`config.mk`:
```
export PLATFORM = ihp-sg13g2
export DESIGN_NAME = exmem_skid_stage
export DESIGN_NICKNAME = d
export VERILOG_FILES = /design/src/rtl/exmem_skid_stage.sv
export SDC_FILE = /design/constraint.sdc
export NUM_CORES = 1
export LEC_CHECK = 0
export BUFFER_PORTS_ARGS = -buffer_cell sg13g2_buf_2
export CAP_MARGIN = 20
export CORE_MARGIN = 22
export CORE_UTILIZATION = 35
export CTS_BUF_LIST = sg13g2_buf_4 sg13g2_buf_8 sg13g2_buf_16
export CTS_CLUSTER_DIAMETER = 60
export CTS_CLUSTER_SIZE = 5
export DETAILED_ROUTE_END_ITERATION = 10
export PLACE_DENSITY = 0.59
export SLEW_MARGIN = 0
export SYNTH_ARGS = -nofsm -noshare
export SYNTH_HDL_FRONTEND = slang
export SYNTH_SLANG_ARGS = --single-unit
```
`constraint.sdc`:
```
create_clock -name clk -period 1.95 [get_ports clk]
set_input_delay 0.39 -clock clk [delete_from_list [all_inputs] [get_ports clk]]
set_output_delay 0.39 -clock clk [all_outputs]
set_load 0.01 [all_outputs]
```
`src/rtl/exmem_skid_stage.sv`:
```
// EX/MEM pipeline stage with a two-entry skid buffer, synchronous flush,
// hazard-detection tap on the head entry, occupancy and flushed-entry count.
module exmem_skid_stage #(
    parameter int unsigned DATA_W      = 172,
    parameter int unsigned RD_LSB      = 160,
    parameter int unsigned RD_W        = 5,
    parameter int unsigned WE_BIT      = 165,
    parameter int unsigned BUBBLE_ZERO = 1,
    parameter int unsigned CNT_W       = 16
) (
    input  logic              clk,
    input  logic              rst_n,
    input  logic              in_valid,
    output logic              in_ready,
    input  logic [DATA_W-1:0] in_data,
    output logic              out_valid,
    input  logic              out_ready,
    output logic [DATA_W-1:0] out_data,
    input  logic              flush,
    output logic [RD_W-1:0]   hz_rd,
    output logic              hz_we,
    output logic [1:0]        occ,
    output logic [CNT_W-1:0]  flush_drops
);

    localparam int unsigned SUM_W = CNT_W + 2;
    localparam logic [SUM_W-1:0] SAT = {2'b00, {CNT_W{1'b1}}};

    typedef enum logic [1:0] {
        EMPTY = 2'd0,
        ONE   = 2'd1,
        FULL  = 2'd2
    } state_t;

    state_t             state;
    logic [DATA_W-1:0]  main_q;
    logic [DATA_W-1:0]  skid_q;
    logic [CNT_W-1:0]   drops_q;

    logic               in_fire;
    logic               out_fire;
    logic [1:0]         drop_inc;
    logic [SUM_W-1:0]   drop_sum;
    logic [CNT_W-1:0]   drop_next;

    // Handshake status comes only from registered state, so MEM stall never reaches EX.
    assign in_ready  = (state != FULL);
    assign out_valid = (state != EMPTY);
    assign in_fire   = in_valid & in_ready;
    assign out_fire  = out_valid & out_ready;

    always_comb begin
        occ = 2'd0;
        case (state)
            ONE:     occ = 2'd1;
            FULL:    occ = 2'd2;
            default: occ = 2'd0;
        endcase
    end

    // An entry leaving to MEM in the flush cycle was consumed, not dropped.
    assign drop_inc  = occ - {1'b0, out_fire};
    assign drop_sum  = {2'b00, drops_q} + {{CNT_W{1'b0}}, drop_inc};
    assign drop_next = (drop_sum > SAT) ? SAT[CNT_W-1:0] : drop_sum[CNT_W-1:0];

    always_ff @(posedge clk) begin
        if (!rst_n) begin
            state   <= EMPTY;
            main_q  <= '0;
            skid_q  <= '0;
            drops_q <= '0;
        end else if (flush) begin
            state   <= EMPTY;
            drops_q <= drop_next;
        end else begin
            case (state)
                EMPTY: begin
                    if (in_fire) begin
                        main_q <= in_data;
                        state  <= ONE;
                    end
                end
                ONE: begin
                    if (in_fire && out_fire) begin
                        main_q <= in_data;
                    end else if (in_fire) begin
                        skid_q <= in_data;
                        state  <= FULL;
                    end else if (out_fire) begin
                        state  <= EMPTY;
                    end
                end
                FULL: begin
                    if (out_fire) begin
                        main_q <= skid_q;
                        state  <= ONE;
                    end
                end
                default: state <= EMPTY;
            endcase
        end
    end

    // Head payload, optionally forced to zero while the stage holds a bubble.
    always_comb begin
        out_data = main_q;
        if ((BUBBLE_ZERO != 0) && !out_valid) begin
            out_data = '0;
        end
    end

    assign hz_rd       = out_valid ? main_q[RD_LSB +: RD_W] : '0;
    assign hz_we       = main_q[WE_BIT] & out_valid;
    assign flush_drops = drops_q;

endmodule

```
==> metrics.cfg <==
[sta]
fin_crit_ns = 1.784
fin_ws_ns = 0.1657
drv_fanout = 1
setup_violations = 0
slew_viol_final = 0
max_freq_mhz = 560.4
tightest_slew_ns = 0.2605
skew_ns = 0.008558
max_slew_margin_pct = 89.61
post-route-period-util_pct = 91.50
fin_tns_setup_ns = 0
rsz0062_at_grt = false
final-hold-violation-count = 0

[synthesis]
seq_area_frac_synth_pct = 53.08
synthCells = 2201
yosysMostFrequentCell = nand2_1
yosysWarningCount = 1
yosys-top-cells-area = dfrbpq_1, nand2_1, a21oi_1
synth_flop_cell = dfrbpq_1
synth.top_cells.by_count = nand2_1, dfrbpq_1, a21oi_1, o21ai_1, nand2b_1
syn-cell-area_mm2 = 0.03341
yosys.area.top_type = dfrbpq_1
synth_cell_type_count = 37
synth_top_area_share_pct = 53.08
avgSynthCellArea_um2 = 15.18
synth_seq_cells = 362

[routing]
dr_wl_metal4_um = 495
vias = 16360
drc_errors = 0
metal3_length_um = 45150
drt-wirelength-per-cell_um = 26.10
ant_nets = 0
drt-metal2-wl_um = 36600
first_iter_violations = 543
dr.pass1.iters = 4
drt-vias-per-instance = 5.192
wirelength_um = 82250

[floorplan]
io_pins = 375
start_util_pct = 35.36
die_h_um = 353.0
rows = 81
num_tap_cells = 0
die_x_um = 353.0
core_mm2 = 0.09450
die_area_mm2 = 0.1246

[place]
place_area_mm2 = 0.04024
placed_cells = 3045
gp_congestion = 0.6090
io_buffers = 374
dp_hpwl_um = 66370
dp_slack_ns = 0.07330

[cts]
clkTransAtPathRegs_ns = 0.02
clock_sinks = 362
cts_buffers = 92
htree_levels = 4
postCtsSetupBuffers = 0
clk_latency_ns = 0.33
cts_tree = built
cts-root-buf = buf_16
hold_buffers = 0
clock_path_buffers = 3

[min_path]
min_path_type = in2reg

[power_and_ir_drop]
p_leak_nw = 3358
p_sw_mw = 3.553
p_sw_share_pct = 16.46
p_int_mw = 18.03
p_total_mw = 21.59
ir_worst_vdd_v = 0.02588
p_clk_share_pct = 46.8
seqPwrFrac_pct = 48.7
pwr-share-comb_pct = 4.5
p_per_area_mw_per_mm2 = 482.8

[critical_path]
required_ns = 2.16
path_cells = buf_1 -> nand2_1 -> or2_1 -> a21oi_1 -> buf_16 -> buf_8 -> buf_8 -> buf_1 -> buf_2 -> nand3_1 -> o21ai_1 -> nor2_1
reg2reg_depth = 12
cp_data_arrival_time_ns = 1.99
path_class = reg2reg
r2r_end = main_q[65]
cp_max_fo = 8
endpoint = main_q[65]
cp_num_buf_inv = 6
ff2ff_setup_slack_ns = 0.17
startpoint = state[1]
crit_family = buffers and inverters
end_kind = flip-flop
slowest_stage = dfrbpq_1
crit_cells = 12
start_kind = flip-flop
r2r-start = state[1]
max_stage_delay_ns = 0.20

[grt]
grt_max_degree = 17
grt-ovfl-total = 0
grt_first_pass_wirelength_um = 123000
grt_usage_pct = 8.477
grt_pass1_vias = 17470
antenna_found_initial = 0

[finish]
area_growth_pct = 33.84
fin_nets = 3316
fill_cells = 5681
multi_input_area_mm2 = 0.01374
seq_area_mm2 = 0.01774
stdcell_count = 3151
diodes = 0
fin_area_mm2 = 0.04472
drive_gt1_share_pct = 18.06

[run_status]
violations = max-fanout violations
status = complete, but fails checks

[run]
maxCapViolCount = 0

layer usage:
metal   part of all wire [%]  up-vias  GRT usage, %
Metal4                  0.60        0             0
Metal3                    55      140         16.94
Metal2                    44     7266         16.83
Metal1                     -     8953             -
Metal5                     0        -             0
worst min-delay path by stage:
stage	slack [ns]	from	to	cells after the start
finish	0.24	in_data[42]	skid_q[42]	3
global route	0.17	in_data[136]	skid_q[136]	3
CTS	0.16	in_data[122]	skid_q[122]	3
detailed placement	0.29	skid_q[81]	skid_q[81]	2
global placement	0.29	skid_q[81]	skid_q[81]	2
floorplan	0.28	skid_q[0]	skid_q[0]	2
state kept, by name, indices dropped and copies added (netlist names):
name         count
main_q         172
skid_q         172
flush_drops     16
state            2
timing repair:
action                                  in CTS  in global routing
resized for setup                            0                  4
endpoints found under the setup margin       0                 15
hold endpoints to repair                     0                  0
tightest hold or removal path: stages:
cell and delay (ns):
buf_2 0.06, nand2_1 0.03, a21oi_1 0.05
metrics by stage:
step                      hold slack, ns  util, %
after floorplan                   0.2823        -
after global placement            0.2902    42.57
after detailed placement          0.2924    42.58
after CTS                         0.1649    47.31
after global routing              0.1705    47.32
final                             0.2357    47.32
cells in the final DEF (no fill, tap or decap), drive strengths merged, types with 2 or more instances in the layout:
cell / count
a21oi: 192
and2: 174
and3: 3
and4: 2
buf: 773
dfrbpq: 362
inv: 19
nand2: 523
nand2b: 178
nand3: 175
nor2: 177
nor3: 10
nor4: 4
o21ai: 178
or2: 2
tiehi: 362
xnor2: 10
power groups by stage:
| stage | logic [mW] | registers (mW) | clock network (mW) |
|---|---|---|---|
| 2_1_floorplan | 0.565 | 10.5 | 0 |
| 3_3_place_gp | 0.952 | 10.6 | 0 |
| 3_5_place_dp | 0.964 | 10.6 | 0 |
| 4_1_cts | 0.971 | 10.5 | 10.2 |
| 5_1_grt | 1.10 | 10.5 | 10.5 |
| 6_report | 0.979 | 10.5 | 10.1 |
layout make-up:
cell class,count,share of cell area [%]
Clock buffer,98,9.892
Clock inverter,8,0.1055
Inverter,11,0.1420
Multi-Input combinational cell,1635,30.73
Sequential cell,362,39.66
Tie cell,362,5.875
Timing Repair Buffer,675,13.59
cell families after synthesis:
family,count (synthesis),share of synthesized area [%]
simple gates,1252,30.51
xor+xnor,11,0.4779
compound gates,372,10.14
flops,362,53.08
other cells,1,0.02172
buf+inv,203,5.772
(Power assumes the default switching activity.)
